## src/rtl/axi_pkt_arbiter_if.sv

```systemverilog
// -----------------------------------------------------------------------------
// axi_if : AXI-Stream bundle (tvalid/tready/tdata/tlast/tuser).
//
// Parameters
//   DATA_W : tdata width
//   USER_W : tuser width
//
// Modports
//   master : drives tvalid/tdata/tlast/tuser, receives tready
//   slave  : receives tvalid/tdata/tlast/tuser, drives tready
// -----------------------------------------------------------------------------
interface axi_if #(
  parameter int DATA_W = 32,
  parameter int USER_W = 8
);

  logic              tvalid;
  logic              tready;
  logic [DATA_W-1:0] tdata;
  logic              tlast;
  logic [USER_W-1:0] tuser;

  modport master (
    output tvalid,
    output tdata,
    output tlast,
    output tuser,
    input  tready
  );

  modport slave (
    input  tvalid,
    input  tdata,
    input  tlast,
    input  tuser,
    output tready
  );

endinterface

```

## src/rtl/axi_pkt_arbiter.sv

```systemverilog
// -----------------------------------------------------------------------------
// axi_pkt_arbiter : packet-level round-robin arbiter that shares one
// AXI-Stream sink between NUM_SRC upstream sources. The grant is held from the
// first beat up to and including the tlast beat, so packets never interleave.
// The output is a single registered pipeline stage.
//
// Parameters
//   DATA_W  : tdata width
//   USER_W  : tuser width
//   NUM_SRC : number of sources (2..16)
//
// Ports
//   clk       : single clock, all logic on the rising edge
//   rst       : synchronous active-high reset
//   s_tvalid  : per-source valid                  [NUM_SRC]
//   s_tready  : per-source ready (owner only)     [NUM_SRC]
//   s_tdata   : source i at [i*DATA_W +: DATA_W]
//   s_tlast   : per-source last                   [NUM_SRC]
//   s_tuser   : source i at [i*USER_W +: USER_W]
//   m_axi_if  : axi_if.master toward the sink
//   grant     : one-hot current owner, 0 when idle
//   busy      : high while a packet owns the sink
//
// Configuration macro
//   AXI_PKT_ARB_SRC_TAG_EN : when defined, m_tuser[SRC_W-1:0] carries the
//                            owner index on every beat (needs USER_W >= SRC_W);
//                            when undefined, tuser passes through unmodified.
// -----------------------------------------------------------------------------
module axi_pkt_arbiter #(
  parameter int DATA_W  = 32,
  parameter int USER_W  = 8,
  parameter int NUM_SRC = 4
) (
  input  logic                      clk,
  input  logic                      rst,
  input  logic [NUM_SRC-1:0]        s_tvalid,
  output logic [NUM_SRC-1:0]        s_tready,
  input  logic [NUM_SRC*DATA_W-1:0] s_tdata,
  input  logic [NUM_SRC-1:0]        s_tlast,
  input  logic [NUM_SRC*USER_W-1:0] s_tuser,
  axi_if.master                     m_axi_if,
  output logic [NUM_SRC-1:0]        grant,
  output logic                      busy
);

  localparam int SRC_W = $clog2(NUM_SRC);

  typedef enum logic [0:0] {
    ST_IDLE = 1'b0,
    ST_BUSY = 1'b1
  } state_t;

  state_t              r_state;
  state_t              w_state_nxt;

  logic [SRC_W-1:0]    r_rr_ptr;
  logic [SRC_W-1:0]    r_gnt_idx;
  logic [NUM_SRC-1:0]  r_grant;

  logic                r_out_valid;
  logic [DATA_W-1:0]   r_out_data;
  logic                r_out_last;
  logic [USER_W-1:0]   r_out_user;

  logic [SRC_W-1:0]    w_win_idx;
  logic                w_win_found;
  logic [SRC_W-1:0]    w_ptr_after;

  logic                w_owner_valid;
  logic                w_owner_last;
  logic [DATA_W-1:0]   w_owner_data;
  logic [USER_W-1:0]   w_owner_user;
  logic [USER_W-1:0]   w_beat_user;

  logic                w_owner_ready;
  logic                w_busy;
  logic [NUM_SRC-1:0]  w_tready;
  logic                w_push;
  logic                w_pop;
  logic                w_pkt_end;

  // Owner's beat fields, selected by the registered grant index
  assign w_owner_valid = s_tvalid[r_gnt_idx];
  assign w_owner_last  = s_tlast[r_gnt_idx];
  assign w_owner_data  = s_tdata[int'(r_gnt_idx)*DATA_W +: DATA_W];
  assign w_owner_user  = s_tuser[int'(r_gnt_idx)*USER_W +: USER_W];

  // The owner may push when the output slot is empty or drains this cycle;
  // this is the combinational path from m_tready to s_tready.
  assign w_owner_ready = !r_out_valid || m_axi_if.tready;
  assign w_push        = w_busy && w_owner_valid && w_owner_ready;
  assign w_pop         = r_out_valid && m_axi_if.tready;
  assign w_pkt_end     = w_push && w_owner_last;

  // Next round-robin pointer with an explicit wrap, valid for any NUM_SRC
  assign w_ptr_after = (r_gnt_idx == SRC_W'(NUM_SRC - 1)) ? '0 : (r_gnt_idx + SRC_W'(1));

  // Round-robin winner: first valid source scanning upward from r_rr_ptr
  always_comb begin
    int               v_raw;
    logic [SRC_W-1:0] v_cand;
    w_win_found = 1'b0;
    w_win_idx   = '0;
    for (int k = 0; k < NUM_SRC; k++) begin
      v_raw  = int'(r_rr_ptr) + k;
      v_cand = (v_raw >= NUM_SRC) ? SRC_W'(v_raw - NUM_SRC) : SRC_W'(v_raw);
      if (!w_win_found && s_tvalid[v_cand]) begin
        w_win_found = 1'b1;
        w_win_idx   = v_cand;
      end else begin
        w_win_idx   = w_win_idx;
      end
    end
  end

  // Optional source tagging of the low tuser bits
`ifdef AXI_PKT_ARB_SRC_TAG_EN
  if (USER_W < SRC_W) begin : g_user_w_check
    $error("axi_pkt_arbiter: USER_W must be >= SRC_W when source tagging is enabled");
  end

  // Overlay the owner index onto the low tuser bits
  always_comb begin
    w_beat_user              = w_owner_user;
    w_beat_user[SRC_W-1:0]   = r_gnt_idx;
  end
`else
  assign w_beat_user = w_owner_user;
`endif

  // FSM state register
  always_ff @(posedge clk) begin
    if (rst) begin
      r_state <= ST_IDLE;
    end else begin
      r_state <= w_state_nxt;
    end
  end

  // FSM next-state: grant on any request, release on the tlast push
  always_comb begin
    w_state_nxt = r_state;
    case (r_state)
      ST_IDLE: begin
        if (w_win_found) begin
          w_state_nxt = ST_BUSY;
        end else begin
          w_state_nxt = ST_IDLE;
        end
      end
      ST_BUSY: begin
        if (w_pkt_end) begin
          w_state_nxt = ST_IDLE;
        end else begin
          w_state_nxt = ST_BUSY;
        end
      end
      default: w_state_nxt = ST_IDLE;
    endcase
  end

  // FSM outputs: busy flag and per-source ready (only the owner can be ready)
  always_comb begin
    w_busy   = 1'b0;
    w_tready = '0;
    case (r_state)
      ST_IDLE: begin
        w_busy   = 1'b0;
        w_tready = '0;
      end
      ST_BUSY: begin
        w_busy = 1'b1;
        for (int i = 0; i < NUM_SRC; i++) begin
          if (r_gnt_idx == SRC_W'(i)) begin
            w_tready[i] = w_owner_ready;
          end else begin
            w_tready[i] = 1'b0;
          end
        end
      end
      default: begin
        w_busy   = 1'b0;
        w_tready = '0;
      end
    endcase
  end

  // Grant bookkeeping: capture winner on grant, advance pointer on packet end
  always_ff @(posedge clk) begin
    if (rst) begin
      r_rr_ptr  <= '0;
      r_gnt_idx <= '0;
      r_grant   <= '0;
    end else begin
      case (r_state)
        ST_IDLE: begin
          if (w_win_found) begin
            r_gnt_idx <= w_win_idx;
            r_grant   <= {{(NUM_SRC-1){1'b0}}, 1'b1} << w_win_idx;
          end else begin
            r_grant   <= '0;
          end
        end
        ST_BUSY: begin
          if (w_pkt_end) begin
            r_rr_ptr <= w_ptr_after;
            r_grant  <= '0;
          end else begin
            r_grant  <= r_grant;
          end
        end
        default: r_grant <= '0;
      endcase
    end
  end

  // Output pipeline stage; a push in the same cycle as a pop keeps it full
  always_ff @(posedge clk) begin
    if (rst) begin
      r_out_valid <= 1'b0;
      r_out_data  <= '0;
      r_out_last  <= 1'b0;
      r_out_user  <= '0;
    end else begin
      if (w_push) begin
        r_out_valid <= 1'b1;
        r_out_data  <= w_owner_data;
        r_out_last  <= w_owner_last;
        r_out_user  <= w_beat_user;
      end else if (w_pop) begin
        r_out_valid <= 1'b0;
      end else begin
        r_out_valid <= r_out_valid;
      end
    end
  end

  assign s_tready        = w_tready;
  assign grant           = r_grant;
  assign busy            = w_busy;

  assign m_axi_if.tvalid = r_out_valid;
  assign m_axi_if.tdata  = r_out_data;
  assign m_axi_if.tlast  = r_out_last;
  assign m_axi_if.tuser  = r_out_user;

endmodule
```

## src/flat_wrapper.sv

```systemverilog
// flat-port wrapper written by rule: the top's interface ports become plain ports
module axi_pkt_arbiter_flat 
#(
  parameter int DATA_W  = 32,
  parameter int USER_W  = 8,
  parameter int NUM_SRC = 4
)
  (clk, rst, s_tvalid, s_tready, s_tdata, s_tlast, s_tuser, grant, busy, m_axi_if_tvalid, m_axi_if_tdata, m_axi_if_tlast, m_axi_if_tuser, m_axi_if_tready);
  axi_if #(.DATA_W(DATA_W), .USER_W(USER_W)) m_axi_if_i ();
  input  logic clk;
  input  logic rst;
  input  logic [NUM_SRC-1:0] s_tvalid;
  output logic [NUM_SRC-1:0] s_tready;
  input  logic [NUM_SRC*DATA_W-1:0] s_tdata;
  input  logic [NUM_SRC-1:0] s_tlast;
  input  logic [NUM_SRC*USER_W-1:0] s_tuser;
  output logic [NUM_SRC-1:0] grant;
  output logic busy;
  output wire logic [$bits(m_axi_if_i.tvalid)-1:0] m_axi_if_tvalid;
  output wire logic [$bits(m_axi_if_i.tdata)-1:0] m_axi_if_tdata;
  output wire logic [$bits(m_axi_if_i.tlast)-1:0] m_axi_if_tlast;
  output wire logic [$bits(m_axi_if_i.tuser)-1:0] m_axi_if_tuser;
  input wire logic [$bits(m_axi_if_i.tready)-1:0] m_axi_if_tready;
  assign m_axi_if_tvalid = m_axi_if_i.tvalid;
  assign m_axi_if_tdata = m_axi_if_i.tdata;
  assign m_axi_if_tlast = m_axi_if_i.tlast;
  assign m_axi_if_tuser = m_axi_if_i.tuser;
  assign m_axi_if_i.tready = m_axi_if_tready;
  axi_pkt_arbiter #(.DATA_W(DATA_W), .USER_W(USER_W), .NUM_SRC(NUM_SRC)) u_core (.clk(clk), .rst(rst), .s_tvalid(s_tvalid), .s_tready(s_tready), .s_tdata(s_tdata), .s_tlast(s_tlast), .s_tuser(s_tuser), .m_axi_if(m_axi_if_i), .grant(grant), .busy(busy));
endmodule
```

## config.mk

```make
export PLATFORM = ihp-sg13g2
export DESIGN_NAME = axi_pkt_arbiter_flat
export DESIGN_NICKNAME = d
export VERILOG_FILES = /design/src/rtl/axi_pkt_arbiter_if.sv /design/src/rtl/axi_pkt_arbiter.sv /design/src/flat_wrapper.sv
export SDC_FILE = /design/constraint.sdc
export NUM_CORES = 1
export LEC_CHECK = 0
export BUFFER_PORTS_ARGS = -buffer_cell sg13g2_buf_2
export CELL_PAD_IN_SITES_DETAIL_PLACEMENT = 2
export CELL_PAD_IN_SITES_GLOBAL_PLACEMENT = 2
export CORE_ASPECT_RATIO = 1.2
export CORE_MARGIN = 22
export CORE_UTILIZATION = 31
export DETAILED_ROUTE_END_ITERATION = 10
export GPL_TIMING_DRIVEN = 0
export PLACE_DENSITY_LB_ADDON = 0.12
export SYNTH_ARGS = -nofsm -noshare
export SYNTH_HDL_FRONTEND = slang
export SYNTH_SLANG_ARGS = --single-unit
export TNS_END_PERCENT = 1
```

## constraint.sdc

```tcl
create_clock -name clk -period 2 [get_ports clk]
set_input_delay 0.2 -clock clk [delete_from_list [all_inputs] [get_ports clk]]
set_output_delay 0.2 -clock clk [all_outputs]
set_load 0.1 [all_outputs]
```

## Yosys cells after proc, flatten, opt, wreduce, memory -nomap -nowiden

Cells that the tools add are included.

| cells by class | value |
|---|---|
| add/subtract/negate cells | 8 |
| bitwise logic cells | 1 |
| order comparisons | 9 |
| shift operators | 3 |
| eq/ne operators | 4 |
| mux-type cells | 39 |
| reduce and logical (&&, ||, !) cells | 16 |

Operators with widths:

| kind | number |
|---|---|
| indexed part select 128 x 8 -> 32 bit | 1 |
| indexed part select 32 x 6 -> 8 bit | 1 |
| 2-to-1 mux 1 bit | 18 |
| 2-to-1 mux 2 bit | 9 |
| case mux 4 bit (2 select lines) | 2 |
| < comparator 2 x 3 -> 1 bit, second input constant | 5 |
| binary-select mux 1 bit (select 2 bit) | 6 |
| >= comparator 3 bit, second input constant | 3 |
| 2-to-1 mux 4 bit | 2 |
| subtractor 2 x 1 -> 2 bit, second input constant | 4 |
| logical AND 1 bit | 7 |
| adder 2 x 2 -> 3 bit, second input constant | 2 |
| == test 2 bit, second input constant | 2 |
| zero test 1 bit | 4 |
| case mux 1 bit (2 select lines) | 2 |
| AND reduction 2 bit | 2 |
| left shift 1 x 2 -> 4 bit, first input constant | 1 |
| adder 2 x 1 -> 3 bit, second input constant | 1 |
| >= comparator 2 x 3 -> 1 bit, second input constant | 1 |
| adder 2 x 1 -> 2 bit, second input constant | 1 |
| == test 2 x 1 -> 1 bit, second input constant | 1 |
| zero test 2 bit | 1 |
| inequality test 2 bit, second input constant | 1 |
| nonzero test 2 bit | 1 |
| 2 further kinds | 2 |

| storage, ports and cells | value |
|---|---|
| bits in registers | 51 |
| input bits | 171 |
| word-level logic and storage cells | 88 |

## Logic depth before layout (Yosys ltp)

| depth | value |
|---|---|
| depth in word-level cells | 17 |
| gate-level depth with buffers | 7 |

## Worst setup path before layout

No wires, ideal clock.

| timing | value |
|---|---|
| kind | flip-flop to output port |
| from | register u_core.r_state |
| to | output s_tready[0] |
| path slack | 0.080 ns |
| arrival | 1.720 ns |
| stages on the path, launching flop included | 4 |
| cells stage by stage | dfrbpq_1 > buf_1 > nand2_1 > nor3_1 |

| between the ends | value |
|---|---|
| longest elaborated chain between the ends | 2 |

Ends and longest elaborated chain:

| element | RTL line | source |
|---|---|---|
| start: declaration | axi_pkt_arbiter.sv:53 | `state_t r_state;` |
| start signal: assignment | axi_pkt_arbiter.sv:136 | `r_state <= w_state_nxt;` |
| NOT 1 bit | axi_pkt_arbiter.sv:166 | `case (r_state)` |
| case mux 4 bit (2 select lines) * | axi_pkt_arbiter.sv:166 |  |
| end: declaration | flat_wrapper.sv:13 | `output logic [NUM_SRC-1:0] s_tready;` |

Every way passes the cells marked *; elsewhere a longest branch is shown, timed or not.

## Final worst setup path

| timing | value |
|---|---|
| from | register u_core.r_gnt_idx[1] |
| to | register u_core.r_out_data[2], in the netlist u_core.m_axi_if.tdata[2] |

| between the ends | value |
|---|---|
| longest elaborated chain between the ends | 4 |

Ends and longest elaborated chain:

| element | RTL line | source |
|---|---|---|
| start: declaration | axi_pkt_arbiter.sv:57 | `logic [SRC_W-1:0] r_gnt_idx;` |
| start signal: assignment | axi_pkt_arbiter.sv:198 | `r_gnt_idx <= w_win_idx;` |
| branches (longest 4 deep; another with indexed part select 128 x 8 -> 32 bit) | - |  |
| end signal: assignment | axi_pkt_arbiter.sv:227 | `r_out_data <= w_owner_data;` |
| end: declaration | axi_pkt_arbiter.sv:61 | `logic [DATA_W-1:0] r_out_data;` |

Several ways; the timed one is not identified. The select of a mux whose other input is x is not followed.
A chain may end at the register's enable or synchronous reset.

==> metrics.md <==
| Metric | Value |
|---|---|
| Syn. warnings | `1` |
| Final hold vios | `0` |
| Initial Utilization | `0.316` |
| CTS tree | `built` |
| Final Hold Slack | `0.273 ns` |
| Initial antenna violation count | `0` |
| # nets final | `780` |
| Worst path slowest cell | `buf_1` |
| Worst Clk Skew | `0.00232 ns` |
| Detail Route Antenna Nets | `0` |
| Setup TNS | `0 ns` |
| # resized after CTS | `0` |
| Ports | `222` |
| FMAX | `0.565 GHz` |
| Die extent in x | `172 um` |
| Clock Latency Late Sink | `0.18 ns` |
| Vias in the first global route | `3,546` |
| CP bufs+invs | `5` |
| DRC | `0` |
| Synth area leader | `dfrbpq_1` |
| Max-slew violations | `0` |
| Status | `completed` |
| CP Cell Sequence | `buf_8 -> buf_8 -> buf_1 -> buf_4 -> buf_1 -> mux4_1 -> nand2_1 -> a21oi_1` |
| Postcts setup bufs | `0` |
| Placed instance area | `0.00864 mm2` |
| Synthesized flop and latch total | `51` |
| IO Port Bufs | `221` |
| Synth cell types | `27` |
| Crit path time final | `1.77 ns` |
| RSZ-0062 raised after global routing | `false` |
| PwrDens | `375 mW/mm2` |
| LEAKAGE | `689 nW` |
| TAP cells | `0` |
| # rows | `40` |
| Setup CP Type | `reg2reg` |
| Num CTS Buffers | `9` |
| GRT Overall Usage | `0.0827` |
| Seq/Total Area, Yosys | `0.410` |
| Die height | `198 um` |
| Startpoint types | `flop` |
| Mean number of vias per cell | `5.18` |
| GR Overflow Total | `0` |
| First-pass GRT wire length | `29,700 um` |
| Crit-path max FO | `8` |
| Fill count | `1,288` |
| Root buffer cell | `buf_8` |
| TritonCTS Sinks | `51` |
| CP endpoint kind | `flop` |
| Final Wtd Congestion | `0.596` |
| # diodes | `0` |
| Final instance area | `0.00888 mm2` |
| Slew HR | `0.838` |
| TritonRoute pass-1 iters | `4` |
| Wirelength per Cell | `34.6 um` |
| CTS clk-pin slew, worst paths | `0.03 ns` |
| Min-delay worst type | `in2reg` |
| Synth top area cells | `dfrbpq_1 41%, mux4_1 26%, nand2_1 9.9%, a21oi_1 6.7%, buf_8 5.0%` |
| Worst-Margin Slew | `0.407 ns` |
| Core area | `0.0193 mm2` |
| Clock H-tree levels | `3` |
| Die area | `0.0340 mm2` |
| Post-Syn Instances | `303` |
| Mapped Area | `0.00610 mm2` |
| Largest net degree at the start of global routing | `9` |
| Worst VDD drop | `7.23 mV` |
| Layout cell share with drive strength beyond 1 | `0.405` |
| Final WL | `21,200 um` |
| MaxCap Viol Count | `0` |
| Initial drt markers | `103` |
| Max clock buf depth | `2` |
| Fin crit share | `0.886` |
| Average size of a mapped cell | `20.1 um2` |
| HPWL Detailed | `18,900 um` |
| Final setup vio count | `0` |
| Crit-path leading delay family | `buffers and inverters` |
| Data arrival, critical path | `1.83 ns` |
| Max-fanout violation count | `0` |
| Required time of the critical path | `2.06 ns` |
| Slowest stage delay, CP | `0.35 ns` |
| Vias | `3,170` |
| Yosys top cell area share | `0.410` |
| Post-cts hold buffer count | `0` |
| Area growth from synthesis to layout | `45.6%` |
==> worst min-delay path, delay by kind of cell <==
family	cells	cell delay, ns
compound gates	2	0.10
buf+inv	1	0.08
simple gates	1	0.04
==> power by group <==
| part | switching (W) | internal, W | total, W |
|---|---|---|---|
| registers | 0.0000359 | 0.00152 | 0.00156 |
| clock network | 0.000268 | 0.000339 | 0.000608 |
| logic | 0.000695 | 0.000472 | 0.00117 |
==> cells in the mapped netlist (all sizes together) <==
cell type  instances
and3               1
tiehi              1
dfrbpq            51
mux2               1
or3                1
nor3               3
nor4               3
nand2b             3
and2               1
nor2               6
nor2b              5
buf               29
inv                4
or2                1
a21oi             45
a21o               1
mux4              42
nand2             83
nand3              7
a221oi             3
or4                1
o21ai             10
nand4              1
==> flip-flops by register name (all words and copies together), names as in the netlist <==
| name | count |
|---|---|
| u_core.grant | 4 |
| u_core.m_axi_if.tdata | 32 |
| u_core.m_axi_if.tlast | 1 |
| u_core.m_axi_if.tuser | 8 |
| u_core.m_axi_if.tvalid | 1 |
| u_core.r_gnt_idx | 2 |
| u_core.r_rr_ptr | 2 |
| u_core.r_state | 1 |
==> worst paths after layout <==
path	from	to	slack, ns	depth (start not counted)
worst max-delay path	u_core.r_gnt_idx[1]	u_core.m_axi_if.tdata[2]	0.23	8
worst min-delay path	rst	u_core.grant[1]	0.27	4
worst max register to register	u_core.r_gnt_idx[1]	u_core.m_axi_if.tdata[2]	0.23	8
worst min register to register	u_core.m_axi_if.tdata[10]	u_core.m_axi_if.tdata[10]	0.30	2
==> cell usage in the layout (no fill, tap or decap) <==
master / synthesis / final
or4_1: 1 / 1
nor4_1: 3 / 3
nand2_1: 83 / 83
a21oi_1: 45 / 45
dfrbpq_1: 51 / 51
nand4_1: 1 / 1
a21o_1: 1 / 1
and2_1: 1 / 1
buf_4: 3 / 3
buf_2: 1 / 222
and3_1: 1 / 1
nor2_1: 6 / 6
nor2b_1: 5 / 5
or2_1: 1 / 1
nor3_1: 3 / 3
tiehi: 1 / 51
nand3_1: 7 / 7
buf_8: 13 / 22
nand2b_1: 3 / 3
inv_1: 4 / 9
or3_1: 1 / 1
mux2_1: 1 / 1
mux4_1: 42 / 42
buf_16: 1 / 1
a221oi_1: 3 / 3
o21ai_1: 10 / 10
buf_1: 11 / 35
==> kinds of logic (layout without fill, tap and decap cells) <==
kind of cell,Yosys count,count (layout),synth area share
other,1,51,0.00119
AO/OA/AOI/OAI,59,59,0.0911
flip-flops,51,51,0.410
multiplexers,43,43,0.265
buffers and inverters,33,292,0.0830
AND/OR/NAND/NOR,116,116,0.149
==> cell type report <==
type                       count  area (um2)  share of cell area
buffer                        29         484              0.0546
inverter                       4        21.8             0.00245
tie                           51         370              0.0417
timing repair buffer         245        2180               0.245
clock inverter                 5        27.2             0.00307
multi-input combinational    218        3080               0.347
clock buffer                   9         212              0.0239
sequential                    51        2500               0.281
==> through the flow <==
stage          std cells   util  power, W  setup slack [ns]
6_report             612  0.460   0.00333             0.229
5_1_grt              612  0.460   0.00347            0.0768
4_1_cts              612  0.460   0.00337             0.170
3_5_place_dp         598  0.447   0.00275             0.191
3_3_place_gp         574  0.438   0.00270             0.743
2_1_floorplan        353      -   0.00240            0.0796
==> routing by layer <==
layer / track usage / wire length (um)
Metal2: 0.213 / 11900
Metal3: 0.127 / 9090
Metal4: 0 / 154
Metal5: 0 / 0
Power figures use the tool's default switching activity.
